[config.mk]
export PLATFORM = asap7
export DESIGN_NAME = rf_write_scheduler_flat
export DESIGN_NICKNAME = d
export VERILOG_FILES = /design/src/rtl/rf_write_scheduler_if.sv /design/src/rtl/rf_write_scheduler.sv /design/src/flat_wrapper.sv
export SDC_FILE = /design/constraint.sdc
export NUM_CORES = 1
export LEC_CHECK = 0
export BUFFER_PORTS_ARGS = -buffer_cell BUFx4_ASAP7_75t_R
export CAP_MARGIN = 20
export CORE_ASPECT_RATIO = 2
export CORE_UTILIZATION = 58
export CORNER = BC
export DETAILED_ROUTE_END_ITERATION = 7
export GPL_TIMING_DRIVEN = 0
export PLACE_DENSITY_LB_ADDON = 0.12
export SLEW_MARGIN = 20
export SYNTH_ARGS = -nofsm -noshare
export SYNTH_HDL_FRONTEND = slang
export SYNTH_SLANG_ARGS = --single-unit
[constraint.sdc]
# times in ps, capacitances in fF
create_clock -name clk -period 220 [get_ports clk]
set_input_delay 22 -clock clk [delete_from_list [all_inputs] [get_ports clk]]
set_output_delay 22 -clock clk [all_outputs]
set_load 2 [all_outputs]
[src/rtl/rf_write_scheduler_if.sv]
// Bundle of the write-port scheduler's request, hazard and register-file signals.
// The pipeline/requesters side uses the master modport; the scheduler uses slave.
interface rf_write_scheduler_if #(
    parameter int unsigned DATA_W = 32,
    parameter int unsigned ADDR_W = 4,
    parameter int unsigned QDEPTH = 4
);
    localparam int unsigned CNT_W = $clog2(QDEPTH) + 1;

    logic              wb_en;
    logic [ADDR_W-1:0] wb_dest;
    logic [DATA_W-1:0] wb_data;
    logic              lnk_valid;
    logic [DATA_W-1:0] lnk_pc;
    logic              lnk_ready;
    logic              aux_valid;
    logic [ADDR_W-1:0] aux_dest;
    logic [DATA_W-1:0] aux_data;
    logic              aux_ready;
    logic [ADDR_W-1:0] src1;
    logic [ADDR_W-1:0] src2;
    logic              hz1;
    logic              hz2;
    logic              rf_we;
    logic [ADDR_W-1:0] rf_dest;
    logic [DATA_W-1:0] rf_data;
    logic              pipe_stall;
    logic [CNT_W-1:0]  q_count;

    modport master (
        output wb_en, wb_dest, wb_data, lnk_valid, lnk_pc, aux_valid, aux_dest, aux_data,
               src1, src2,
        input  lnk_ready, aux_ready, hz1, hz2, rf_we, rf_dest, rf_data, pipe_stall, q_count
    );

    modport slave (
        input  wb_en, wb_dest, wb_data, lnk_valid, lnk_pc, aux_valid, aux_dest, aux_data,
               src1, src2,
        output lnk_ready, aux_ready, hz1, hz2, rf_we, rf_dest, rf_data, pipe_stall, q_count
    );
endinterface

[src/rtl/rf_write_scheduler.sv]
// Arbitrates the register file's single write port. Pipeline write-back always
// wins; link and auxiliary writes wait in a small circular buffer and drain into
// idle cycles. Newer write-backs cancel older buffered writes to the same register.
module rf_write_scheduler #(
    parameter int unsigned DATA_W     = 32,
    parameter int unsigned ADDR_W     = 4,
    parameter int unsigned QDEPTH     = 4,
    parameter int unsigned LR_IDX     = 14,
    parameter int unsigned STARVE_MAX = 8
) (
    input logic                 clk,
    input logic                 rst,
    rf_write_scheduler_if.slave bus
);
    localparam int unsigned PTR_W = $clog2(QDEPTH);
    localparam int unsigned CNT_W = PTR_W + 1;
    localparam int unsigned STV_W = $clog2(STARVE_MAX) + 1;

    logic [QDEPTH-1:0] live_q, live_d;
    logic [ADDR_W-1:0] dest_q [QDEPTH];
    logic [DATA_W-1:0] data_q [QDEPTH];
    logic [PTR_W-1:0]  head_q, tail_q;
    logic [CNT_W-1:0]  count_q;
    logic [STV_W-1:0]  starve_q, starve_d;
    logic              stall_q, stall_d;

    logic              empty, not_full, head_live, drain, blocked;
    logic              lnk_fire, aux_fire, enq;
    logic [ADDR_W-1:0] enq_dest;
    logic [DATA_W-1:0] enq_data;

    assign empty     = (count_q == '0);
    assign not_full  = (count_q < CNT_W'(QDEPTH));
    assign head_live = !empty && live_q[head_q];
    // Head leaves the buffer on every idle write-port cycle; suppressed in reset so
    // a pending write is discarded rather than written.
    assign drain     = !empty && !bus.wb_en && !rst;
    assign blocked   = head_live && bus.wb_en;

    assign bus.lnk_ready  = not_full;
    assign bus.aux_ready  = not_full && !bus.lnk_valid;
    assign lnk_fire       = bus.lnk_valid && not_full;
    assign aux_fire       = bus.aux_valid && bus.aux_ready;
    assign enq            = lnk_fire || aux_fire;
    assign enq_dest       = lnk_fire ? ADDR_W'(LR_IDX) : bus.aux_dest;
    assign enq_data       = lnk_fire ? bus.lnk_pc : bus.aux_data;
    assign bus.pipe_stall = stall_q;
    assign bus.q_count    = count_q;

    // Write-port mux: write-back first, otherwise a live head entry.
    always_comb begin
        bus.rf_we   = 1'b0;
        bus.rf_dest = '0;
        bus.rf_data = '0;
        if (bus.wb_en) begin
            bus.rf_we   = 1'b1;
            bus.rf_dest = bus.wb_dest;
            bus.rf_data = bus.wb_data;
        end else if (drain && head_live) begin
            bus.rf_we   = 1'b1;
            bus.rf_dest = dest_q[head_q];
            bus.rf_data = data_q[head_q];
        end
    end

    // Read hazards against every live buffered entry, including the one draining now.
    always_comb begin
        bus.hz1 = 1'b0;
        bus.hz2 = 1'b0;
        for (int i = 0; i < QDEPTH; i++) begin
            if (live_q[i] && dest_q[i] == bus.src1) bus.hz1 = 1'b1;
            if (live_q[i] && dest_q[i] == bus.src2) bus.hz2 = 1'b1;
        end
    end

    // Live bits: cancel on matching write-back, clear on pop, set on enqueue.
    // The enqueue comes last so a same-cycle entry survives cancellation.
    always_comb begin
        live_d = live_q;
        for (int i = 0; i < QDEPTH; i++) begin
            if (bus.wb_en && dest_q[i] == bus.wb_dest) live_d[i] = 1'b0;
        end
        if (drain) live_d[head_q] = 1'b0;
        if (enq)   live_d[tail_q] = 1'b1;
    end

    // Starvation tracking: counts consecutive blocked cycles of a live head.
    always_comb begin
        starve_d = starve_q;
        stall_d  = stall_q;
        if (drain || empty) begin
            starve_d = '0;
            if (drain) stall_d = 1'b0;
        end else if (blocked) begin
            if (starve_q == STV_W'(STARVE_MAX - 1)) stall_d = 1'b1;
            else                                    starve_d = starve_q + STV_W'(1);
        end
    end

    // Control state register.
    always_ff @(posedge clk) begin
        if (rst) begin
            live_q   <= '0;
            head_q   <= '0;
            tail_q   <= '0;
            count_q  <= '0;
            starve_q <= '0;
            stall_q  <= 1'b0;
        end else begin
            live_q   <= live_d;
            starve_q <= starve_d;
            stall_q  <= stall_d;
            if (drain) head_q <= head_q + PTR_W'(1);
            if (enq)   tail_q <= tail_q + PTR_W'(1);
            count_q  <= count_q + CNT_W'(enq) - CNT_W'(drain);
        end
    end

    // Entry payload; needs no reset since live_q qualifies every use.
    always_ff @(posedge clk) begin
        if (enq) begin
            dest_q[tail_q] <= enq_dest;
            data_q[tail_q] <= enq_data;
        end
    end
endmodule

[src/flat_wrapper.sv]
// flat-port wrapper written by rule: the top's interface ports become plain ports
module rf_write_scheduler_flat 
#(
    parameter int unsigned DATA_W     = 32,
    parameter int unsigned ADDR_W     = 4,
    parameter int unsigned QDEPTH     = 4,
    parameter int unsigned LR_IDX     = 14,
    parameter int unsigned STARVE_MAX = 8
)
  (clk, rst, bus_wb_en, bus_wb_dest, bus_wb_data, bus_lnk_valid, bus_lnk_pc, bus_aux_valid, bus_aux_dest, bus_aux_data, bus_src1, bus_src2, bus_lnk_ready, bus_aux_ready, bus_hz1, bus_hz2, bus_rf_we, bus_rf_dest, bus_rf_data, bus_pipe_stall, bus_q_count);
  rf_write_scheduler_if #(.DATA_W(DATA_W), .ADDR_W(ADDR_W), .QDEPTH(QDEPTH)) bus_i ();
  input logic clk;
  input logic rst;
  input wire logic [$bits(bus_i.wb_en)-1:0] bus_wb_en;
  input wire logic [$bits(bus_i.wb_dest)-1:0] bus_wb_dest;
  input wire logic [$bits(bus_i.wb_data)-1:0] bus_wb_data;
  input wire logic [$bits(bus_i.lnk_valid)-1:0] bus_lnk_valid;
  input wire logic [$bits(bus_i.lnk_pc)-1:0] bus_lnk_pc;
  input wire logic [$bits(bus_i.aux_valid)-1:0] bus_aux_valid;
  input wire logic [$bits(bus_i.aux_dest)-1:0] bus_aux_dest;
  input wire logic [$bits(bus_i.aux_data)-1:0] bus_aux_data;
  input wire logic [$bits(bus_i.src1)-1:0] bus_src1;
  input wire logic [$bits(bus_i.src2)-1:0] bus_src2;
  output wire logic [$bits(bus_i.lnk_ready)-1:0] bus_lnk_ready;
  output wire logic [$bits(bus_i.aux_ready)-1:0] bus_aux_ready;
  output wire logic [$bits(bus_i.hz1)-1:0] bus_hz1;
  output wire logic [$bits(bus_i.hz2)-1:0] bus_hz2;
  output wire logic [$bits(bus_i.rf_we)-1:0] bus_rf_we;
  output wire logic [$bits(bus_i.rf_dest)-1:0] bus_rf_dest;
  output wire logic [$bits(bus_i.rf_data)-1:0] bus_rf_data;
  output wire logic [$bits(bus_i.pipe_stall)-1:0] bus_pipe_stall;
  output wire logic [$bits(bus_i.q_count)-1:0] bus_q_count;
  assign bus_i.wb_en = bus_wb_en;
  assign bus_i.wb_dest = bus_wb_dest;
  assign bus_i.wb_data = bus_wb_data;
  assign bus_i.lnk_valid = bus_lnk_valid;
  assign bus_i.lnk_pc = bus_lnk_pc;
  assign bus_i.aux_valid = bus_aux_valid;
  assign bus_i.aux_dest = bus_aux_dest;
  assign bus_i.aux_data = bus_aux_data;
  assign bus_i.src1 = bus_src1;
  assign bus_i.src2 = bus_src2;
  assign bus_lnk_ready = bus_i.lnk_ready;
  assign bus_aux_ready = bus_i.aux_ready;
  assign bus_hz1 = bus_i.hz1;
  assign bus_hz2 = bus_i.hz2;
  assign bus_rf_we = bus_i.rf_we;
  assign bus_rf_dest = bus_i.rf_dest;
  assign bus_rf_data = bus_i.rf_data;
  assign bus_pipe_stall = bus_i.pipe_stall;
  assign bus_q_count = bus_i.q_count;
  rf_write_scheduler #(.DATA_W(DATA_W), .ADDR_W(ADDR_W), .QDEPTH(QDEPTH), .LR_IDX(LR_IDX), .STARVE_MAX(STARVE_MAX)) u_core (.clk(clk), .rst(rst), .bus(bus_i));
endmodule
[asap7_excerpts/config.mk]
# From asap7/config.mk (excerpt)
# The design's config.mk overrides what is set with ?=.
export DONT_USE_CELLS          = *x1p*_ASAP7* *xp*_ASAP7*
export DONT_USE_CELLS          += SDF* ICG*
export IO_PLACER_H             ?= M4
export IO_PLACER_V             ?= M5
export PLACE_DENSITY ?= 0.60
export MIN_ROUTING_LAYER       ?= M2
export MIN_CLK_ROUTING_LAYER   ?= M4
export MAX_ROUTING_LAYER       ?= M7
[asap7_excerpts/tech.lef]
# From asap7/lef/asap7_tech_1x_201209.lef (excerpt)
LAYER M1
  TYPE ROUTING ;
  DIRECTION VERTICAL ;
  PITCH 0.036 ;
  WIDTH 0.018 ;
END M1
LAYER M2
  TYPE ROUTING ;
  DIRECTION HORIZONTAL ;
  WIDTH 0.018 ;
  PITCH 0.045 0.036 ;
END M2
LAYER M3
  TYPE ROUTING ;
  DIRECTION VERTICAL ;
  PITCH 0.036 ;
  WIDTH 0.018 ;
END M3
LAYER M4
  TYPE ROUTING ;
  DIRECTION HORIZONTAL ;
  PITCH 0.048 ;
  WIDTH 0.024 ;
END M4
LAYER M5
  TYPE ROUTING ;
  DIRECTION VERTICAL ;
  PITCH 0.048 ;
  WIDTH 0.024 ;
END M5
LAYER M6
  TYPE ROUTING ;
  DIRECTION HORIZONTAL ;
  PITCH 0.064 ;
  WIDTH 0.032 ;
END M6
LAYER M7
  TYPE ROUTING ;
  DIRECTION VERTICAL ;
  PITCH 0.064 ;
  WIDTH 0.032 ;
  TYPE ROUTING ;
  DIRECTION VERTICAL ;
END M7
# From asap7/lef/asap7sc7p5t_28_R_1x_220121a.lef (excerpt)
SITE asap7sc7p5t
  CLASS CORE ;
  SIZE 0.054 BY 0.270 ;
END asap7sc7p5t
[asap7_excerpts/setRC.tcl]
# From asap7/setRC.tcl (excerpt)
# kohm/um and fF/um, for estimates until the routed wires are extracted.
set_layer_rc -layer M2 -resistance 4.62311E-02 -capacitance 1.84542E-01
set_layer_rc -layer M3 -resistance 3.63251E-02 -capacitance 1.53955E-01
set_layer_rc -layer M4 -resistance 2.03083E-02 -capacitance 1.89434E-01
set_layer_rc -layer M5 -resistance 1.93005E-02 -capacitance 1.71593E-01
set_layer_rc -layer M6 -resistance 1.18619E-02 -capacitance 1.76146E-01
set_layer_rc -layer M7 -resistance 1.25311E-02 -capacitance 1.47030E-01
set_wire_rc -signal -resistance 3.23151E-02 -capacitance 1.73323E-01
set_wire_rc -clock -resistance 5.13971E-02 -capacitance 1.44549E-01
[asap7_excerpts/cells.lib]
/* Excerpt of the cell library that the flow read, with its values unchanged. Cells: for some kinds
   of gate, the type with the most total area after synthesis (run 1). It also covers part of the
   worst setup path after layout (run 1). Delay tables are given for some arcs of that path. Of an
   arc's conditions, only those that set its delay on the path are kept. The other tables are
   samples, cut to their first index points. Units and nominal conditions, the same in each file,
   are given once. Everything else is left out. */
/* asap7/lib/NLDM/asap7sc7p5t_AO_RVT_FF_nldm_211120.lib.gz */
library (asap7sc7p5t_AO_RVT_FF_nldm_211120) {
  delay_model : table_lookup;
  capacitive_load_unit (1,ff);
  leakage_power_unit : "1pW";
  time_unit : "1ps";
  voltage_unit : "1V";
  nom_temperature : 0;
  nom_voltage : 0.77;
  operating_conditions (PVT_0P77V_0C) {
    process : 1;
    temperature : 0;
    voltage : 0.77;
  }
  lu_table_template (delay_template_7x7_x1) {
    variable_1 : input_net_transition;
    variable_2 : total_output_net_capacitance;
  }
  cell (AO21x1_ASAP7_75t_R) {
    area : 0.08748;
    leakage_power () {
      value : 82.0151;
    }
    pin (Y) {
      direction : output;
      function : "(A1 * A2) + (B)";
    }
    pin (A1) {
      direction : input;
      capacitance : 0.620008;
    }
    pin (A2) {
      direction : input;
      capacitance : 0.634173;
    }
    pin (B) {
      direction : input;
      capacitance : 0.634463;
    }
  }
  cell (AO22x2_ASAP7_75t_R) {
    area : 0.1458;
    pin (Y) {
      direction : output;
      function : "(A1 * A2) + (B1 * B2)";
      timing () {
        related_pin : "B1";
        timing_sense : positive_unate;
        timing_type : combinational;
        when : "(!A1 * A2 * B2)";
        cell_fall (delay_template_7x7_x1) {
          index_1 ("5, 10, 20, 40, 80, 160, 320");
          index_2 ("1.44, 2.88, 5.76, 11.52, 23.04, 46.08, 92.16");
          values ( \
            "18.8397, 21.364, 25.5227, 32.8112, 46.4778, 73.3176, 126.817", \
            "20.2553, 22.7792, 26.9496, 34.2427, 47.9066, 74.7507, 128.256", \
            "23.4499, 25.9572, 30.1263, 37.3798, 51.0498, 77.8894, 131.393", \
            "28.9483, 31.5174, 35.7058, 42.9492, 56.6408, 83.479, 136.98", \
            "36.6608, 39.3609, 43.6813, 50.9964, 64.789, 91.6994, 145.177", \
            "47.7199, 50.6864, 55.2587, 62.788, 76.5275, 103.5, 157.283", \
            "63.8332, 67.1971, 72.2223, 80.1482, 93.9731, 120.732, 174.297" \
          );
        }
      }
    }
    pin (A1) {
      direction : input;
      capacitance : 0.572704;
    }
    pin (A2) {
      direction : input;
      capacitance : 0.622443;
    }
    pin (B1) {
      direction : input;
      capacitance : 0.609381;
    }
    pin (B2) {
      direction : input;
      capacitance : 0.648766;
    }
  }
}
/* asap7/lib/NLDM/asap7sc7p5t_INVBUF_RVT_FF_nldm_220122.lib.gz */
library (asap7sc7p5t_INVBUF_RVT_FF_nldm_211120) {
  lu_table_template (delay_template_7x7_x1) {
    variable_1 : input_net_transition;
    variable_2 : total_output_net_capacitance;
  }
  cell (BUFx3_ASAP7_75t_R) {
    area : 0.08748;
    pin (Y) {
      direction : output;
      function : "A";
      timing () {
        related_pin : "A";
        timing_sense : positive_unate;
        timing_type : combinational;
        cell_fall (delay_template_7x7_x1) {
          index_1 ("5, 10, 20, 40, 80, 160, 320");
          index_2 ("1.44, 2.88, 5.76, 11.52, 23.04, 46.08, 92.16");
          values ( \
            "12.1753, 13.7857, 16.5021, 21.2998, 30.376, 48.2728, 83.9723", \
            "13.7892, 15.4008, 18.1104, 22.91, 31.9999, 49.9048, 85.5989", \
            "16.8735, 18.4813, 21.196, 26.0084, 35.091, 52.977, 88.6855", \
            "21.4569, 23.1935, 26.0286, 30.9357, 40.0614, 57.9568, 93.6266", \
            "27.9178, 29.7985, 32.795, 37.8172, 47.0131, 64.9496, 100.498", \
            "36.7644, 38.8452, 42.1467, 47.4446, 56.6964, 74.5096, 110.114", \
            "49.6091, 51.953, 55.6697, 61.3955, 71.0156, 88.8578, 124.479" \
          );
        }
      }
    }
    pin (A) {
      direction : input;
      capacitance : 0.693513;
    }
  }
  cell (INVx3_ASAP7_75t_R) {
    area : 0.0729;
    pin (Y) {
      direction : output;
      function : "!A";
      timing () {
        related_pin : "A";
        timing_sense : negative_unate;
        timing_type : combinational;
        cell_fall (delay_template_7x7_x1) {
          index_1 ("5, 10, 20, 40, 80, 160, 320");
          index_2 ("1.44, 2.88, 5.76, 11.52, 23.04, 46.08, 92.16");
          values ( \
            "3.94595, 5.15738, 7.41293, 11.901, 20.8236, 38.685, 74.3975", \
            "4.88319, 6.47355, 8.99894, 13.435, 22.4194, 40.3153, 75.9561", \
            "6.05869, 8.23703, 11.5694, 16.7122, 25.6521, 43.4184, 79.0566", \
            "7.5174, 10.3766, 14.8628, 21.7159, 32.1808, 49.7489, 85.6011", \
            "9.16174, 12.9761, 18.9832, 28.1473, 41.9186, 62.8259, 98.5197", \
            "10.7417, 15.8353, 23.78, 36.1412, 54.7289, 82.2742, 124.39", \
            "11.5176, 18.3699, 29.0326, 45.4385, 70.5542, 107.662, 162.674" \
          );
        }
      }
    }
    pin (A) {
      direction : input;
      capacitance : 1.95945;
    }
  }
}
/* asap7/lib/NLDM/asap7sc7p5t_OA_RVT_FF_nldm_211120.lib.gz */
library (asap7sc7p5t_OA_RVT_FF_nldm_211120) {
  cell (OA21x2_ASAP7_75t_R) {
    area : 0.10206;
    leakage_power () {
      value : 118.393;
    }
    pin (Y) {
      direction : output;
      function : "(A1 * B) + (A2 * B)";
    }
    pin (A1) {
      direction : input;
      capacitance : 0.618357;
    }
    pin (A2) {
      direction : input;
      capacitance : 0.64849;
    }
    pin (B) {
      direction : input;
      capacitance : 0.636321;
    }
  }
}
/* asap7/lib/NLDM/asap7sc7p5t_SIMPLE_RVT_FF_nldm_211120.lib.gz */
library (asap7sc7p5t_SIMPLE_RVT_FF_nldm_250407) {
  cell (NAND2x1_ASAP7_75t_R) {
    area : 0.08748;
    cell_leakage_power : 73.0228;
    leakage_power () {
      value : 73.0228;
    }
    pin (Y) {
      direction : output;
      function : "(!A) + (!B)";
    }
    pin (A) {
      direction : input;
      capacitance : 1.07898;
    }
    pin (B) {
      direction : input;
      capacitance : 1.08055;
    }
  }
  cell (XNOR2x2_ASAP7_75t_R) {
    area : 0.16038;
    cell_leakage_power : 154.365;
    leakage_power () {
      value : 154.365;
    }
    pin (Y) {
      direction : output;
      function : "(A * B) + (!A * !B)";
    }
    pin (A) {
      direction : input;
      capacitance : 1.08224;
    }
    pin (B) {
      direction : input;
      capacitance : 1.01434;
    }
  }
}
/* asap7/lib/NLDM/asap7sc7p5t_SEQ_RVT_FF_nldm_220123.lib */
library (asap7sc7p5t_SEQ_RVT_FF_nldm_220123) {
  power_lut_template (passive_power_template_7x1) {
    variable_1 : input_transition_time;
  }
  cell (DFFHQNx1_ASAP7_75t_R) {
    area : 0.2916;
    leakage_power () {
      value : 150.698;
    }
    pin (QN) {
      direction : output;
      function : "IQN";
    }
    pin (CLK) {
      direction : input;
      capacitance : 0.52201;
      internal_power () {
        when : "(!D * !QN)";
        fall_power (passive_power_template_7x1) {
          index_1 ("5, 10, 20");
          values ( \
            "0.729938, 0.724046, 0.718802" \
          );
        }
      }
    }
    pin (D) {
      direction : input;
      capacitance : 0.62135;
    }
    ff (IQN,IQNN) {
      clocked_on : "CLK";
      next_state : "!D";
    }
  }
}
; Word-level counts from Yosys, hierarchy flattened
; Memory sizes are Yosys's and may differ from the RTL's. A register that Yosys moved wholly into a read port is not among the register bits.
; Cells that the tools add are included.
[word_totals]
reg_bits = 16
ram_bits = 144
in_bits = 117
out_inout_bits = 45
word_cells = 108
memories = 2
[op_classes]
addsub = 5
order_cmp = 5
n_eq_ne = 14
muxes = 38
bitwise = 4
n_reduce_logical = 34
[memory_table]
columns = memory, depth, word_bits, read_ports, rd_ports_with_merged_regs, write_ports, line
row1 = u_core.data_q, 4, 32, 1, 1, 1, rf_write_scheduler.sv:21  ; logic [DATA_W-1:0] data_q [QDEPTH];
row2 = u_core.dest_q, 4, 4, 5, 1, 1, rf_write_scheduler.sv:20  ; logic [ADDR_W-1:0] dest_q [QDEPTH];
[op_table]
columns = cell, count
row1 = $mux W32, 3
row2 = $eq A4 B4 Y1, 12
row3 = $mux W1, 23
row4 = $logic_and A1 B1 Y1, 22
row5 = $mux W4, 5
row6 = $mux W2, 4
row7 = $lt A2 B3 Y1 const B, 2
row8 = $add A2 B1 Y2 const B, 2
row9 = $add A4 B1 Y4 const B, 1
row10 = $and A4 B4 Y4, 1
row11 = $demux W1 S2, 2
row12 = $eq A4 B3 Y1 const B, 1
row13 = $ge A2 B1 Y1 const B, 2
row14 = $logic_not A1 Y1, 4
row15 = $not A4 Y4, 1
row16 = $or A4 B4 Y4, 1
row17 = $reduce_bool A2 Y1, 2
row18 = $add A3 B1 Y3, 1
row19 = $logic_not A3 Y1, 1
row20 = $lt A3 B3 Y1 const B, 1
row21 = $reduce_and A3 Y1, 1
row22 = $sub A3 B1 Y3, 1
row23 = $bmux W1 S2, 1
row24 = $logic_or A1 B1 Y1, 2
row25 = 4 further kinds, 4

; Longest topological paths before layout
; Gate-level depths: netlist (run 1).
[logic_depth]
ltp_word = 9
mapped_depth = 8
ltp_nobuf = 7

; Worst setup path before layout (run 1)
; OpenSTA, ideal clock, no wires.
[synth_path]
kind = register -> register
from = reg u_core.count_q[2], in the netlist u_core.bus.q_count[2]
to = reg u_core.count_q[2], in the netlist u_core.bus.q_count[2]
setup_time_ps = 15.3
t_arrival_ps = 185.9
required_time_ps = 204.7
path_slack_ps = 18.8
stages_incl_launch_ff = 9
path_buffers = 1
synth_period_minus_slack_ps = 201.2
path_cell_list = DFFHQNx1 > BUFx3 > NAND3x1 > AND3x1 > INVx1 > AOI21x1 > FAx1 > MAJx2 > NOR2x1
[synth_between]
elab_chain_len = 6
elab_cells_between_ends = 11
cone_classes = add/sub: 2 / order compare: 1 / reduce/logical: 8
[synth_lines]
columns = element, line
row1 = "start, declared", rf_write_scheduler.sv:23  ; logic [CNT_W-1:0] count_q;
row2 = "start signal, assigned", rf_write_scheduler.sv:115  ; count_q <= count_q + CNT_W'(enq) - CNT_W'(drain);
row3 = $lt A3 B3 Y1, rf_write_scheduler.sv:33  ; assign not_full = (count_q < CNT_W'(QDEPTH));
row4 = $logic_and A1 B1 Y1, rf_write_scheduler.sv:41  ; assign bus.aux_ready = not_full && !bus.lnk_valid;
row5 = $logic_and A1 B1 Y1, rf_write_scheduler.sv:43  ; assign aux_fire = bus.aux_valid && bus.aux_ready;
row6 = $logic_or A1 B1 Y1, rf_write_scheduler.sv:44  ; assign enq = lnk_fire || aux_fire;
row7 = $add A3 B1 Y3, rf_write_scheduler.sv:115
row8 = $sub A3 B1 Y3 (*), rf_write_scheduler.sv:115
; Every way passes the cells marked *; elsewhere a longest branch is shown, timed or not.
; A chain may end at the register's enable or synchronous reset.

; Cells and area after synthesis (run 1), for the excerpt's cell types
[synth_cell_usage]
columns = cell, count, total_area_um2
row1 = DFFHQNx1, 162, 47.239
row2 = NAND2x1, 182, 15.921
row3 = OA21x2, 153, 15.615
row4 = AO21x1, 110, 9.623
row5 = XNOR2x2, 34, 5.453
row6 = AO22x2, 29, 4.228
row7 = BUFx3, 18, 1.575
row8 = types not in the excerpt (22), 357, 30.851
row9 = all cells, 1045, 130.506

; Cell delays on the worst setup path of the routed design (run 1)
; Loads are pin plus wire capacitance. Wire resistance can move a delay away from a plain table lookup.
[layout_path_start]
kind = register -> output
launch_clock_arrival_ps = 63.6
[layout_path_arcs]
columns = cell, arc, edge_in_out, input_wire_delay_ps, input_transition_ps, load_fF, arc_delay_ps, t_out_ps
row1 = DFFHQNx1, CLK -> QN, rise -> rise, 0.0, 12.1, 1.19, 38.0, 101.6
row2 = BUFx4f, A -> Y, rise -> rise, 0.1, 15.5, 11.35, 18.8, 120.5
row3 = INVx3, A -> Y, rise -> fall, 5.7, 28.1, 7.74, 14.4, 140.6
row4 = BUFx3, A -> Y, fall -> fall, 0.4, 20.5, 6.98, 21.9, 162.8
row5 = OA211x2, C -> Y, fall -> fall, 1.1, 16.3, 0.85, 29.5, 193.4
row6 = AO21x1, B -> Y, fall -> fall, 0.1, 9.6, 0.71, 16.0, 209.4
row7 = AO22x2, B1 -> Y, fall -> fall, 0.1, 7.5, 2.21, 20.7, 230.2
row8 = BUFx6f, A -> Y, fall -> fall, 0.5, 11.0, 2.34, 13.3, 244.0
[layout_path_end]
t_arrival_ps = 244.3
required_time_ps = 198.0
path_slack_ps = -46.3

==> results of run 1 <==
what timing repair did:
| action | CTS | global route |
|---|---|---|
| setup buffers | 35 | 3 |
| gates cloned | 2 | 0 |
| hold endpoints to repair | 122 | 9 |
| hold buffers | 35 | 4 |
| gates resized for setup | 121 | 13 |
| setup endpoints to repair | 41 | 42 |
| pin swaps | 35 | 17 |
through the flow:
step                      utilization, %  setup TNS (ps)  worst slack, ps
after floorplan                        -               0             18.8
after global placement              68.2            -113            -6.42
after detailed placement            68.2            -145            -8.01
after CTS                           74.5           -1703            -49.9
after global routing                75.0           -2001            -54.2
final                               75.0           -1635            -46.3
worst paths after layout:
check                                      startpoint                    to  slack, ps  cells after the start
worst max-delay path                             flop       bus_rf_data[26]        -46                      7
worst min-delay path                  bus_aux_data[3]   u_core.data_q[1][3]          4                      3
worst max register to register  u_core.bus.q_count[2]   u_core.data_q[1][6]          7                      8
worst min register to register   u_core.data_q[0][20]  u_core.data_q[0][20]         45                      2
flip-flops by register name, summed over array words and instances, names as in the netlist, named ones only:
signal / flops
u_core.bus.pipe_stall: 1
u_core.bus.q_count: 3
u_core.data_q: 128
u_core.dest_q: 16
u_core.head_q: 2
u_core.live_q: 4
u_core.starve_q: 4
u_core.tail_q: 2
critical path, delay by kind of cell (launching register included):
kind,cells,cell delay (ps)
AO/OA/AOI/OAI,3,66
flip-flops,1,38
buffers and inverters,4,68
cells in the mapped netlist:
master and instances:
MAJx2 1, XOR2x2 16, AND4x2 2, BUFx6f 9, AO22x2 29, AND5x1 4, AO21x1 110, AND4x1 6
BUFx3 18, DFFHQNx1 162, OR2x2 2, AND3x1 37, OAI21x1 5, INVx1 91, NOR3x1 2, NAND2x1 182
OR5x1 8, AND2x2 7, AO22x1 7, AOI21x1 6, OA21x2 153, BUFx4f 3, BUFx2 58, XNOR2x2 34
OR3x1 9, NAND3x1 1, OA211x2 40, FAx1 1, NOR2x1 42
layout by cell type, fill, tap and decap left out, types with 40 or more instances in the layout:
cell / n
NAND2x1: 182
OA21x2: 153
DFFHQNx1: 153
BUFx4: 121
AO21x1: 110
INVx1: 90
BUFx2: 79
BUFx3: 66
BUFx6f: 49
NOR2x1: 42
OA211x2: 40
report_power, final:
group | total (µW) | internal, µW | leakage, µW | switching [µW]
clock network | 1160 | 725 | 0.00558 | 435
registers | 2490 | 2080 | 0.0239 | 413
logic | 3220 | 1880 | 0.0825 | 1340
total | 6870 | 4680 | 0.112 | 2190
layer usage:
layer	wire, µm	global-route usage, %	vias up	share of wire, %
M1	-	-	4000	-
M2	1100	28.7	5477	33
M3	1720	30.2	694	52
M4	360	4.20	110	11
M5	119	3.69	0	3.6
M6	0	0	0	0
M7	0	0	-	0
cell type report:
class	count	area, µm²	area share, %
multi-input cells	704	72.1	43.4
flip-flops and latches	162	47.4	28.5
repair buffers	238	24.4	14.7
plain buffers	85	7.79	4.68
clock buffers	29	5.70	3.43
well taps	156	4.55	2.74
inverters	91	4.01	2.41
clock inverters	3	0.262	0.158
kinds of logic after synthesis:
family	synth area share (%)
AOI/OAI and AO/OA	27.8
and+or+nand+nor	20.8
buffers and inverters	8.77
DFF	36.2
xor gates and xnor gates	6.14
adders and majority gates	0.257
==> flow_summary.html, run 1 <==
<table>
<tr><th>Metric</th><th>Value</th></tr>
<tr><th colspan="2">Run status</th></tr>
<tr><td>Status</td><td>finished, violations left</td></tr>
<tr><td>Violated checks</td><td>negative setup slack</td></tr>
<tr><th colspan="2">Drt</th></tr>
<tr><td>Number of violations reported at the end of detailed-routing iteration 0</td><td>186</td></tr>
<tr><td>Number of vias per cell</td><td>7.00</td></tr>
<tr><td>Remaining design rule violation count</td><td>0</td></tr>
<tr><td>First-pass iteration count of the detailed router</td><td>3</td></tr>
<tr><td>Routed wire per std cell</td><td>2.25 µm</td></tr>
<tr><td>Total Wirelength</td><td>3.30 mm</td></tr>
<tr><td>ANT nets after route</td><td>0</td></tr>
<tr><td>Routed vias</td><td>10,281</td></tr>
<tr><th colspan="2">Placement</th></tr>
<tr><td>Count of input and output buffers</td><td>159</td></tr>
<tr><td>Post-Place Cell Area</td><td>151 µm²</td></tr>
<tr><td>HPWL after DPL</td><td>2.30 mm</td></tr>
<tr><td>Number of instances in the placed design</td><td>1,360</td></tr>
<tr><td>Weighted congestion reported at the end of routability-driven placement</td><td>0.559</td></tr>
<tr><th colspan="2">Clock tree</th></tr>
<tr><td>Clock Sinks</td><td>162</td></tr>
<tr><td>CTS Root Cell</td><td>BUFx4</td></tr>
<tr><td>Clock tree from TritonCTS</td><td>done</td></tr>
<tr><td>Clock latency on the worst-skew pair</td><td>64 ps</td></tr>
<tr><td>Maximum clock insertion buffer count</td><td>2</td></tr>
<tr><td>H-tree Lvls</td><td>4</td></tr>
<tr><td>Total CTS buffers</td><td>17</td></tr>
<tr><td>Clock slew seen by the registers of the worst setup and hold paths</td><td>12 ps</td></tr>
<tr><th colspan="2">Timing</th></tr>
<tr><td>Smallest hold slack</td><td>3.60 ps</td></tr>
<tr><td>Final cycle utilization of the critical path</td><td>121%</td></tr>
<tr><td>Number of endpoints with negative hold slack in the final report</td><td>0</td></tr>
<tr><td>Peak Freq</td><td>3760 MHz</td></tr>
<tr><td>Crit path time final</td><td>266 ps</td></tr>
<tr><td>Count of final setup violators</td><td>39</td></tr>
<tr><td>Number of pins exceeding their max-slew limit in the final report</td><td>0</td></tr>
<tr><td>Worst Tran Pin Value</td><td>49.6 ps</td></tr>
<tr><td>Setup skew after layout</td><td>4.69 ps</td></tr>
<tr><td>RSZ-0062 raised after global routing</td><td>yes</td></tr>
<tr><td>Worst setup margin</td><td>-46.3 ps</td></tr>
<tr><td>Relative max-transition margin</td><td>84.5%</td></tr>
<tr><th colspan="2">Setup path</th></tr>
<tr><td>Largest fanout on the critical path</td><td>10</td></tr>
<tr><td>Slowest stage delay, CP</td><td>38 ps</td></tr>
<tr><td>Arr. time, crit path</td><td>244 ps</td></tr>
<tr><td>CP max-delay cell</td><td>DFFHQNx1</td></tr>
<tr><td>Worst path cell trace</td><td>BUFx4f, INVx3, BUFx3, OA211x2, AO21x1, AO22x2, BUFx6f</td></tr>
<tr><td>Startpoint type of the worst setup path</td><td>flop</td></tr>
<tr><td>Critical path data required time</td><td>198 ps</td></tr>
<tr><td>CP Capture Type</td><td>primary output</td></tr>
<tr><td>WS Path Type</td><td>reg2out</td></tr>
<tr><th colspan="2">Synthesis</th></tr>
<tr><td>Top cell type by total area after synthesis</td><td>DFFHQNx1</td></tr>
<tr><td>Net count of the mapped netlist</td><td>1,163</td></tr>
<tr><td>Area fraction of the dominant cell type after synthesis</td><td>36.2%</td></tr>
<tr><td>Synth Cell Area</td><td>131 µm²</td></tr>
<tr><td>Syn Inst Count</td><td>1,045</td></tr>
<tr><td>Number of warnings printed during yosys synthesis</td><td>1</td></tr>
<tr><td>Number of synthesized register bits</td><td>162</td></tr>
<tr><td>Distinct cell type count after synthesis</td><td>29</td></tr>
<tr><td>Cells taking the most area after synthesis</td><td>DFFHQNx1 36%, NAND2x1 12%, OA21x2 12%, AO21x1 7.4%, XNOR2x2 4.2%</td></tr>
<tr><td>Average footprint of a synthesized cell</td><td>0.125 µm²</td></tr>
<tr><td>Sequential fraction of the synthesis area</td><td>36.2%</td></tr>
<tr><th colspan="2">Die</th></tr>
<tr><td>Placeable core area</td><td>222 µm²</td></tr>
<tr><td>DIE WIDTH</td><td>12.6 µm</td></tr>
<tr><td>Vert. Die Dim</td><td>23.2 µm</td></tr>
<tr><td>Number of core rows</td><td>78</td></tr>
<tr><td>Starting Density</td><td>58.8%</td></tr>
<tr><td>Die Outline Area</td><td>293 µm²</td></tr>
<tr><td>Ports</td><td>162</td></tr>
<tr><th colspan="2">GRT</th></tr>
<tr><td>Wire length of the first global-routing pass</td><td>5.13 mm</td></tr>
<tr><td>Overflow left after global routing</td><td>0</td></tr>
<tr><td>Global-route usage over all layers</td><td>13.8%</td></tr>
<tr><td>Vias in the first global route</td><td>9,977</td></tr>
<tr><td>Largest net degree at the start of global routing</td><td>18</td></tr>
<tr><th colspan="2">Hold path</th></tr>
<tr><td>Worst min-delay path class</td><td>in2reg</td></tr>
<tr><th colspan="2">Pwr</th></tr>
<tr><td>Standby leakage power</td><td>0.112 µW</td></tr>
<tr><td>Post-layout power</td><td>6870 µW</td></tr>
<tr><td>Peak supply drop</td><td>17.7 mV</td></tr>
<tr><td>Pwr per Cell Area</td><td>41,300 nW/µm²</td></tr>
<tr><th colspan="2">Layout</th></tr>
<tr><td>Post-layout net count</td><td>1,417</td></tr>
<tr><td>Number of inserted diodes</td><td>0</td></tr>
<tr><td>Ratio of cells with drive above 1 in the final layout</td><td>50.1%</td></tr>
<tr><td>Signed area change from the synthesized netlist to the final layout</td><td>27.4%</td></tr>
<tr><td>Filler-free cell count of the finished design</td><td>1,468</td></tr>
<tr><td>Non-Filler Cell Area, Final</td><td>166 µm²</td></tr>
<tr><td>Number of fill cells</td><td>1,114</td></tr>
<tr><th colspan="2">Flow run</th></tr>
<tr><td>Max-cap viol count</td><td>0</td></tr>
</table>
Power figures use the tool's default switching activity.
==> inputs of run 2 (changes only) <==
--- a/config.mk
+++ b/config.mk
@@ -5,6 +5,7 @@
 export SDC_FILE = /design/constraint.sdc
 export NUM_CORES = 1
 export LEC_CHECK = 0
+export ABC_AREA = 1
 export BUFFER_PORTS_ARGS = -buffer_cell BUFx4_ASAP7_75t_R
 export CAP_MARGIN = 20
 export CORE_ASPECT_RATIO = 2
@@ -13,7 +14,6 @@
 export DETAILED_ROUTE_END_ITERATION = 7
 export GPL_TIMING_DRIVEN = 0
 export PLACE_DENSITY_LB_ADDON = 0.12
-export SLEW_MARGIN = 20
 export SYNTH_ARGS = -nofsm -noshare
 export SYNTH_HDL_FRONTEND = slang
 export SYNTH_SLANG_ARGS = --single-unit
==> flow_summary.html, run 2 <==
<table>
<tr><th>Metric</th><th>Value</th></tr>
<tr><th colspan="2">Run status</th></tr>
<tr><td>Status</td><td>finished, violations left</td></tr>
<tr><td>Violated checks</td><td>negative setup slack</td></tr>
<tr><th colspan="2">Layout</th></tr>
<tr><td>Most flops, register</td><td>u_core.data_q</td></tr>
<tr><td>Largest registers</td><td>u_core.data_q: 128 flops, u_core.dest_q: 16 flops</td></tr>
<tr><td>Ratio of cells with drive above 1 in the final layout</td><td>27.0%</td></tr>
<tr><td>Most frequent cells in the layout</td><td>292 x AO21x1, 201 x INVx1, 169 x NOR2x1</td></tr>
<tr><td>Number of fill cells</td><td>1,254</td></tr>
<tr><td>Register area</td><td>47.4 µm²</td></tr>
<tr><td>Number of inserted diodes</td><td>0</td></tr>
<tr><td>Most common library cell in the layout ignoring fill and taps</td><td>AO21x1</td></tr>
<tr><td>Signed area change from the synthesized netlist to the final layout</td><td>23.8%</td></tr>
<tr><td>Area used by multi-input combinational logic</td><td>72.8 µm²</td></tr>
<tr><td>Flip-flop count of the largest register after layout</td><td>128</td></tr>
<tr><td>Post-layout net count</td><td>1,504</td></tr>
<tr><th colspan="2">Synthesis</th></tr>
<tr><td>Net count of the mapped netlist</td><td>1,305</td></tr>
<tr><td>Flip-flop cell with the highest count after synthesis</td><td>DFFHQNx1</td></tr>
<tr><td>Most used standard cell by instance count after synthesis</td><td>AO21x1</td></tr>
<tr><td>Sequential fraction of the synthesis area</td><td>34.6%</td></tr>
<tr><td>Number of warnings printed during yosys synthesis</td><td>1</td></tr>
<tr><td>Top cell type by total area after synthesis</td><td>DFFHQNx1</td></tr>
<tr><td>Average footprint of a synthesized cell</td><td>0.115 µm²</td></tr>
<tr><td>Synth Cell Area</td><td>137 µm²</td></tr>
<tr><td>Syn Inst Count</td><td>1,187</td></tr>
<tr><td>Post-synth ARST share</td><td>0%</td></tr>
<tr><td>Area fraction of the dominant cell type after synthesis</td><td>34.6%</td></tr>
<tr><td>Top cells by instance count after synthesis</td><td>292 x AO21x1, 205 x INVx1, 172 x NOR2x1</td></tr>
<tr><td>Distinct cell type count after synthesis</td><td>29</td></tr>
<tr><td>Cells taking the most area after synthesis</td><td>DFFHQNx1 35%, AO21x1 19%, NOR2x1 11%, INVx1 6.6%, AOI21x1 3.9%</td></tr>
<tr><td>Number of synthesized register bits</td><td>162</td></tr>
<tr><th colspan="2">GRT</th></tr>
<tr><td>Wire length of the first global-routing pass</td><td>5.10 mm</td></tr>
<tr><td>Largest net degree at the start of global routing</td><td>17</td></tr>
<tr><td>Vias in the first global route</td><td>10,063</td></tr>
<tr><td>Overflow left after global routing</td><td>0</td></tr>
<tr><td>Global-route usage over all layers</td><td>13.1%</td></tr>
<tr><th colspan="2">Drt</th></tr>
<tr><td>Routed wire per std cell</td><td>2.09 µm</td></tr>
<tr><td>Number of violations reported at the end of detailed-routing iteration 0</td><td>161</td></tr>
<tr><td>ANT nets after route</td><td>0</td></tr>
<tr><td>Remaining design rule violation count</td><td>0</td></tr>
<tr><td>Total Wirelength</td><td>3.26 mm</td></tr>
<tr><td>Routed vias</td><td>10,472</td></tr>
<tr><td>First-pass iteration count of the detailed router</td><td>4</td></tr>
<tr><td>Number of vias per cell</td><td>6.72</td></tr>
<tr><th colspan="2">Pwr</th></tr>
<tr><td>Switching Fraction</td><td>32.8%</td></tr>
<tr><td>Share of power burned in combinational logic</td><td>41.6%</td></tr>
<tr><td>Portion of total power attributed to the clock network</td><td>23.0%</td></tr>
<tr><td>Standby leakage power</td><td>0.111 µW</td></tr>
<tr><td>Sw Pwr</td><td>2080 µW</td></tr>
<tr><td>Sequential group share of total power</td><td>35.4%</td></tr>
<tr><td>Design internal power</td><td>4250 µW</td></tr>
<tr><td>Pwr per Cell Area</td><td>37,400 nW/µm²</td></tr>
<tr><td>Peak supply drop</td><td>17.8 mV</td></tr>
<tr><td>Post-layout power</td><td>6330 µW</td></tr>
<tr><th colspan="2">Die</th></tr>
<tr><td>Ports</td><td>162</td></tr>
<tr><td>DIE WIDTH</td><td>12.9 µm</td></tr>
<tr><td>Placeable core area</td><td>233 µm²</td></tr>
<tr><td>Number of core rows</td><td>80</td></tr>
<tr><td>Die Outline Area</td><td>305 µm²</td></tr>
<tr><td>Vert. Die Dim</td><td>23.7 µm</td></tr>
<tr><td>Starting Density</td><td>58.6%</td></tr>
<tr><th colspan="2">Setup path</th></tr>
<tr><td>Slowest stage delay, CP</td><td>40 ps</td></tr>
<tr><td>CP Capture Type</td><td>primary output</td></tr>
<tr><td>Kind of cell adding the most delay to the critical path</td><td>buffers and inverters</td></tr>
<tr><td>Worst path cell trace</td><td>BUFx6f, NAND2x2, OAI21x1, AO21x1, BUFx6f, BUFx12f, OAI22x1, BUFx4f</td></tr>
<tr><td>Crit path top cell by count</td><td>BUFx6f</td></tr>
<tr><td>Startpoint type of the worst setup path</td><td>flop</td></tr>
<tr><td>Critical path data required time</td><td>198 ps</td></tr>
<tr><td>CP max-delay cell</td><td>DFFHQNx1</td></tr>
<tr><td>Buffering stage count on the worst path with inverters included</td><td>4</td></tr>
<tr><td>Arr. time, crit path</td><td>246 ps</td></tr>
<tr><td>Largest fanout on the critical path</td><td>10</td></tr>
<tr><td>WS Path Type</td><td>reg2out</td></tr>
<tr><th colspan="2">Placement</th></tr>
<tr><td>HPWL after DPL</td><td>2.39 mm</td></tr>
<tr><td>Setup slack after placement</td><td>-16.1 ps</td></tr>
<tr><td>Count of input and output buffers</td><td>154</td></tr>
<tr><td>Weighted congestion reported at the end of routability-driven placement</td><td>0.556</td></tr>
<tr><th colspan="2">Timing</th></tr>
<tr><td>Number of pins exceeding their max-slew limit in the final report</td><td>0</td></tr>
<tr><td>Worst setup margin</td><td>-47.5 ps</td></tr>
<tr><td>Count of final setup violators</td><td>39</td></tr>
<tr><td>Worst Tran Pin Value</td><td>51.3 ps</td></tr>
<tr><td>Setup skew after layout</td><td>6.06 ps</td></tr>
<tr><td>Final cycle utilization of the critical path</td><td>122%</td></tr>
<tr><td>Crit path time final</td><td>268 ps</td></tr>
<tr><td>Peak Freq</td><td>3740 MHz</td></tr>
<tr><td>Number of endpoints with negative hold slack in the final report</td><td>0</td></tr>
<tr><td>RSZ-0062 raised after global routing</td><td>yes</td></tr>
<tr><td>Relative max-transition margin</td><td>84.0%</td></tr>
<tr><td>Total Neg Setup Slack</td><td>-1626 ps</td></tr>
<tr><td>Smallest hold slack</td><td>0.856 ps</td></tr>
<tr><th colspan="2">Clock tree</th></tr>
<tr><td>Clock latency on the worst-skew pair</td><td>61 ps</td></tr>
<tr><td>H-tree Lvls</td><td>4</td></tr>
<tr><td>Clock tree from TritonCTS</td><td>done</td></tr>
<tr><td>Total CTS buffers</td><td>17</td></tr>
<tr><td>Clock slew seen by the registers of the worst setup and hold paths</td><td>11 ps</td></tr>
<tr><td>CTS Root Cell</td><td>BUFx8</td></tr>
<tr><td>Clock Sinks</td><td>162</td></tr>
<tr><td>Maximum clock insertion buffer count</td><td>2</td></tr>
<tr><th colspan="2">Hold path</th></tr>
<tr><td>Worst min-delay path class</td><td>in2reg</td></tr>
<tr><th colspan="2">Flow run</th></tr>
<tr><td>Max-cap viol count</td><td>0</td></tr>
</table>
## run 2: cell count changes in the layout (fill, tap and decap cells not counted), moves of 36 or more
| cell | change |
|---|---|
| AO21x1 | +182 |
| OA21x2 | -140 |
| NAND2x1 | -129 |
| NOR2x1 | +127 |
| INVx1 | +111 |
| AOI21x1 | +40 |
| OA211x2 | -40 |
| BUFx6f | -37 |
| AO22x2 | -36 |
| OAI22x1 | +36 |
## run 2: area by class of cell
class / count / area share (%)
Clock buffer: 28 / 4.40
Inverter: 206 / 5.43
Multi-Input combinational cell: 737 / 43.0
Sequential cell: 162 / 28.0
Clock inverter: 4 / 0.190
Tap cell: 160 / 2.76
Timing Repair Buffer: 180 / 11.2
Buffer: 82 / 4.97
## run 2: metrics by stage
step / area (µm²) / utilization (%) / cells
2_1_floorplan: 137 / - / 1187
3_3_place_gp: 157 / 67.3 / 1501
3_5_place_dp: 157 / 67.3 / 1501
4_1_cts: 169 / 72.4 / 1558
5_1_grt: 169 / 72.6 / 1559
6_report: 169 / 72.6 / 1559
## run 2: path summary, 6_finish.rpt
path / start / to / slack, ps / depth (start not counted)
setup / recovery: u_core.bus.q_count[2] / bus_rf_data[13] / -48 / 8
hold / removal: bus_aux_data[29] / u_core.data_q[3][29] / 0.9 / 4
setup reg to reg: u_core.bus.q_count[2] / u_core.bus.q_count[1] / 13 / 9
hold reg to reg: u_core.starve_q[3] / u_core.starve_q[3] / 36 / 1
## run 2: worst register-to-register path: stages (launching register included)
cell	delay (ps)
DFFHQNx1	41
BUFx6f	20
NAND2x2	10
OAI21x1	14
BUFx3	21
XOR2x2	29
NAND2x1	6
INVx1	9
FAx1	36
NOR2x1	11
## run 2: cell families (layout without fill, tap and decap cells)
family                   Yosys count  after routing  share of synthesized area [%]
adder cells (fa/ha/maj)            1              1                          0.149
flip-flops                       162            162                           34.6
AO/OA/AOI/OAI                    407            407                           29.3
AND/OR/NAND/NOR                  286            286                           18.6
buffers and inverters            288            500                           12.4
XOR/XNOR                          43             43                           5.05
## run 2: layer usage
metal,wire length [µm],global-route usage [%],vias up
M4,313,3.33,99
M5,117,3.68,0
M6,0,0,0
M1,-,-,4180
M7,0,0,-
M3,1670,28.3,655
M2,1150,28.4,5538
## run 2: power groups by stage
stage          clock [µW]  combinational [µW]  sequential, µW
3_3_place_gp            0                2460            2270
2_1_floorplan           0                2130            2240
5_1_grt              1490                2740            2260
6_report             1450                2630            2240
4_1_cts              1450                2600            2250
3_5_place_dp            0                2490            2270
## run 2: timing repair
item                       CTS  global route
setup buffers               14             1
cloned                       3             0
pin swaps                   14            23
setup endpoints to repair   40            41
gates resized for setup     81            10
hold endpoints to repair    15             0
hold buffers                 8             0
==> inputs of run 3 (changes only) <==
--- a/config.mk
+++ b/config.mk
@@ -9,6 +9,7 @@
 export BUFFER_PORTS_ARGS = -buffer_cell BUFx4_ASAP7_75t_R
 export CAP_MARGIN = 20
 export CORE_ASPECT_RATIO = 2
+export CORE_MARGIN = 1.5
 export CORE_UTILIZATION = 58
 export CORNER = BC
 export DETAILED_ROUTE_END_ITERATION = 7
==> flow_summary.html, run 3 (synthesis gave the netlist of run 2 again) <==
<table>
<tr><th>Metric</th><th>Value</th></tr>
<tr><th colspan="2">Setup path</th></tr>
<tr><td>Largest fanout on the critical path</td><td>5</td></tr>
<tr><td>Endpoint of the worst setup timing path</td><td>bus_rf_data[30]</td></tr>
<tr><td>FF-to-FF Start</td><td>u_core.bus.q_count[2]</td></tr>
<tr><td>Critical path data required time</td><td>198 ps</td></tr>
<tr><td>WS Path Type</td><td>reg2out</td></tr>
<tr><td>Endpoint of the worst-slack reg-to-reg timing path</td><td>u_core.data_q[3][21]</td></tr>
<tr><td>Arr. time, crit path</td><td>237 ps</td></tr>
<tr><td>CP Launch Point</td><td>u_core.bus.q_count[2]</td></tr>
<tr><td>CP Capture Type</td><td>primary output</td></tr>
<tr><td>Startpoint type of the worst setup path</td><td>flop</td></tr>
<tr><td>Flop2flop setup slack</td><td>1 ps</td></tr>
<tr><td>Cell count of the worst reg-to-reg path</td><td>10</td></tr>
<tr><th colspan="2">Timing</th></tr>
<tr><td>Smallest hold slack</td><td>2.55 ps</td></tr>
<tr><td>Number of endpoints with negative hold slack in the final report</td><td>0</td></tr>
<tr><td>Final cycle utilization of the critical path</td><td>118%</td></tr>
<tr><td>Worst Tran Pin Value</td><td>54.5 ps</td></tr>
<tr><td>Relative max-transition margin</td><td>83.0%</td></tr>
<tr><td>Crit path time final</td><td>259 ps</td></tr>
<tr><td>RSZ-0062 raised after global routing</td><td>yes</td></tr>
<tr><td>Worst setup margin</td><td>-39.0 ps</td></tr>
<tr><td>Peak Freq</td><td>3860 MHz</td></tr>
<tr><td>Number of pins exceeding their max-slew limit in the final report</td><td>0</td></tr>
<tr><td>Count of final setup violators</td><td>38</td></tr>
<tr><td>Setup skew after layout</td><td>6.47 ps</td></tr>
<tr><th colspan="2">Pwr</th></tr>
<tr><td>Pwr per Cell Area</td><td>36,800 nW/µm²</td></tr>
<tr><td>Peak supply drop</td><td>17.5 mV</td></tr>
<tr><td>Sequential group share of total power</td><td>35.5%</td></tr>
<tr><td>Switching Fraction</td><td>33.3%</td></tr>
<tr><td>Share of power burned in combinational logic</td><td>43.7%</td></tr>
<tr><td>Portion of total power attributed to the clock network</td><td>20.8%</td></tr>
<tr><td>Standby leakage power</td><td>0.116 µW</td></tr>
<tr><td>Design internal power</td><td>4230 µW</td></tr>
<tr><td>Sw Pwr</td><td>2110 µW</td></tr>
<tr><th colspan="2">Drt</th></tr>
<tr><td>ANT nets after route</td><td>0</td></tr>
<tr><td>Total Wirelength</td><td>3.66 mm</td></tr>
<tr><td>Amount of wire on M4 after detailed routing</td><td>325 µm</td></tr>
<tr><td>Routed wire per std cell</td><td>2.33 µm</td></tr>
<tr><td>Remaining design rule violation count</td><td>0</td></tr>
<tr><td>Total routed wire length on the M2 layer</td><td>1.16 mm</td></tr>
<tr><td>Routed length on M3</td><td>2.04 mm</td></tr>
<tr><td>Number of vias per cell</td><td>6.88</td></tr>
<tr><td>First-pass iteration count of the detailed router</td><td>4</td></tr>
<tr><td>Number of violations reported at the end of detailed-routing iteration 0</td><td>102</td></tr>
<tr><td>Routed vias</td><td>10,819</td></tr>
<tr><th colspan="2">Layout</th></tr>
<tr><td>Largest registers</td><td>u_core.data_q: 128 flops, u_core.dest_q: 16 flops</td></tr>
<tr><td>Most frequent cells in the layout</td><td>291 x AO21x1, 200 x INVx1, 170 x NOR2x1</td></tr>
<tr><td>Most common library cell in the layout ignoring fill and taps</td><td>AO21x1</td></tr>
<tr><td>Area used by multi-input combinational logic</td><td>72.8 µm²</td></tr>
<tr><td>Post-layout net count</td><td>1,523</td></tr>
<tr><td>Register area</td><td>47.4 µm²</td></tr>
<tr><td>Number of inserted diodes</td><td>0</td></tr>
<tr><td>Signed area change from the synthesized netlist to the final layout</td><td>26.0%</td></tr>
<tr><td>Flip-flop count of the largest register after layout</td><td>128</td></tr>
<tr><td>Most flops, register</td><td>u_core.data_q</td></tr>
<tr><td>Ratio of cells with drive above 1 in the final layout</td><td>28.1%</td></tr>
<tr><td>Number of fill cells</td><td>1,265</td></tr>
<tr><th colspan="2">Run status</th></tr>
<tr><td>Violated checks</td><td>negative setup slack</td></tr>
<tr><td>Status</td><td>finished, violations left</td></tr>
<tr><th colspan="2">Hold path</th></tr>
<tr><td>Worst hold path stage count</td><td>4</td></tr>
<tr><td>Worst min-delay path class</td><td>in2reg</td></tr>
<tr><th colspan="2">Die</th></tr>
<tr><td>DIE WIDTH</td><td>13.9 µm</td></tr>
<tr><td>Starting Density</td><td>59.3%</td></tr>
<tr><td>Number of core rows</td><td>79</td></tr>
<tr><td>Placeable core area</td><td>230 µm²</td></tr>
<tr><td>Ports</td><td>162</td></tr>
<tr><td>Die Outline Area</td><td>342 µm²</td></tr>
<tr><td>Vert. Die Dim</td><td>24.7 µm</td></tr>
<tr><th colspan="2">Clock tree</th></tr>
<tr><td>H-tree Lvls</td><td>4</td></tr>
<tr><td>Maximum clock insertion buffer count</td><td>2</td></tr>
<tr><td>Clock Sinks</td><td>162</td></tr>
<tr><td>Clock tree from TritonCTS</td><td>done</td></tr>
<tr><td>Clock latency on the worst-skew pair</td><td>61 ps</td></tr>
<tr><td>CTS Root Cell</td><td>BUFx8</td></tr>
<tr><td>Total CTS buffers</td><td>17</td></tr>
<tr><td>Clock slew seen by the registers of the worst setup and hold paths</td><td>10 ps</td></tr>
<tr><th colspan="2">Placement</th></tr>
<tr><td>Weighted congestion reported at the end of routability-driven placement</td><td>0.554</td></tr>
<tr><td>HPWL after DPL</td><td>2.67 mm</td></tr>
<tr><td>Count of input and output buffers</td><td>154</td></tr>
<tr><td>Setup slack after placement</td><td>-18.2 ps</td></tr>
<tr><th colspan="2">GRT</th></tr>
<tr><td>Wire length of the first global-routing pass</td><td>5.38 mm</td></tr>
<tr><td>Overflow left after global routing</td><td>0</td></tr>
<tr><td>Global-route usage over all layers</td><td>12.5%</td></tr>
<tr><td>Vias in the first global route</td><td>10,111</td></tr>
<tr><td>Largest net degree at the start of global routing</td><td>17</td></tr>
<tr><th colspan="2">Flow run</th></tr>
<tr><td>Max-cap viol count</td><td>0</td></tr>
</table>
run 3: per-layer routing:
layer	global-route usage [%]	vias up	share of wire, %
M1	-	4215	-
M2	23.5	5830	32
M3	29.5	659	56
M4	3.18	113	8.9
M5	3.61	2	3.9
M6	0	0	0
M7	0	-	0
run 3: worst min path at each step:
stage,from,end
after global routing,bus_wb_en,u_core.starve_q[3]
after global placement,u_core.starve_q[3],u_core.starve_q[3]
after detailed placement,u_core.starve_q[3],u_core.starve_q[3]
after CTS,bus_wb_en,u_core.starve_q[3]
after floorplan,u_core.starve_q[3],u_core.starve_q[3]
final,bus_wb_en,u_core.starve_q[3]
run 3: power groups by stage:
stage	Sequential, µW	Combinational [µW]	Clock [µW]
floorplan	2240	2130	0
global placement	2270	2480	0
detailed placement	2280	2500	0
CTS	2250	2650	1320
global route	2270	2870	1360
finish	2250	2770	1320
run 3: critical path, cell delays in order, from the launching register on:
cell      delay, ps
DFFHQNx1         41
BUFx6f           18
NAND2x2          10
OAI21x1          10
AO21x2           24
BUFx6f           19
BUFx12f          19
OAI22x1          10
BUFx4f           17
run 3: cell type report:
class,instances,share of cell area (%)
Multi-Input combinational cell,737,42.3
Sequential cell,162,27.5
Timing Repair Buffer,199,12.5
Buffer,82,5.76
Inverter,206,5.37
Clock buffer,26,3.84
Tap cell,158,2.67
Clock inverter,3,0.127
run 3: metrics by stage:
stage	total power, µW	TNS, ps	utilization (%)	cells	area [µm²]
floorplan	4370	0	-	1187	137
global placement	4750	-387	68.2	1499	157
detailed placement	4780	-447	68.2	1499	157
CTS	6220	-1140	73.6	1560	170
global route	6500	-1430	74.8	1573	172
finish	6340	-1204	74.8	1573	172
run 3: repair_timing:
item / CTS / global route
pin swaps: 14 / 16
hold buffers: 6 / 0
cloned: 5 / 4
resized for setup: 123 / 40
endpoints found under the setup margin: 41 / 177
setup buffers: 21 / 9
hold endpoints to repair: 14 / 0
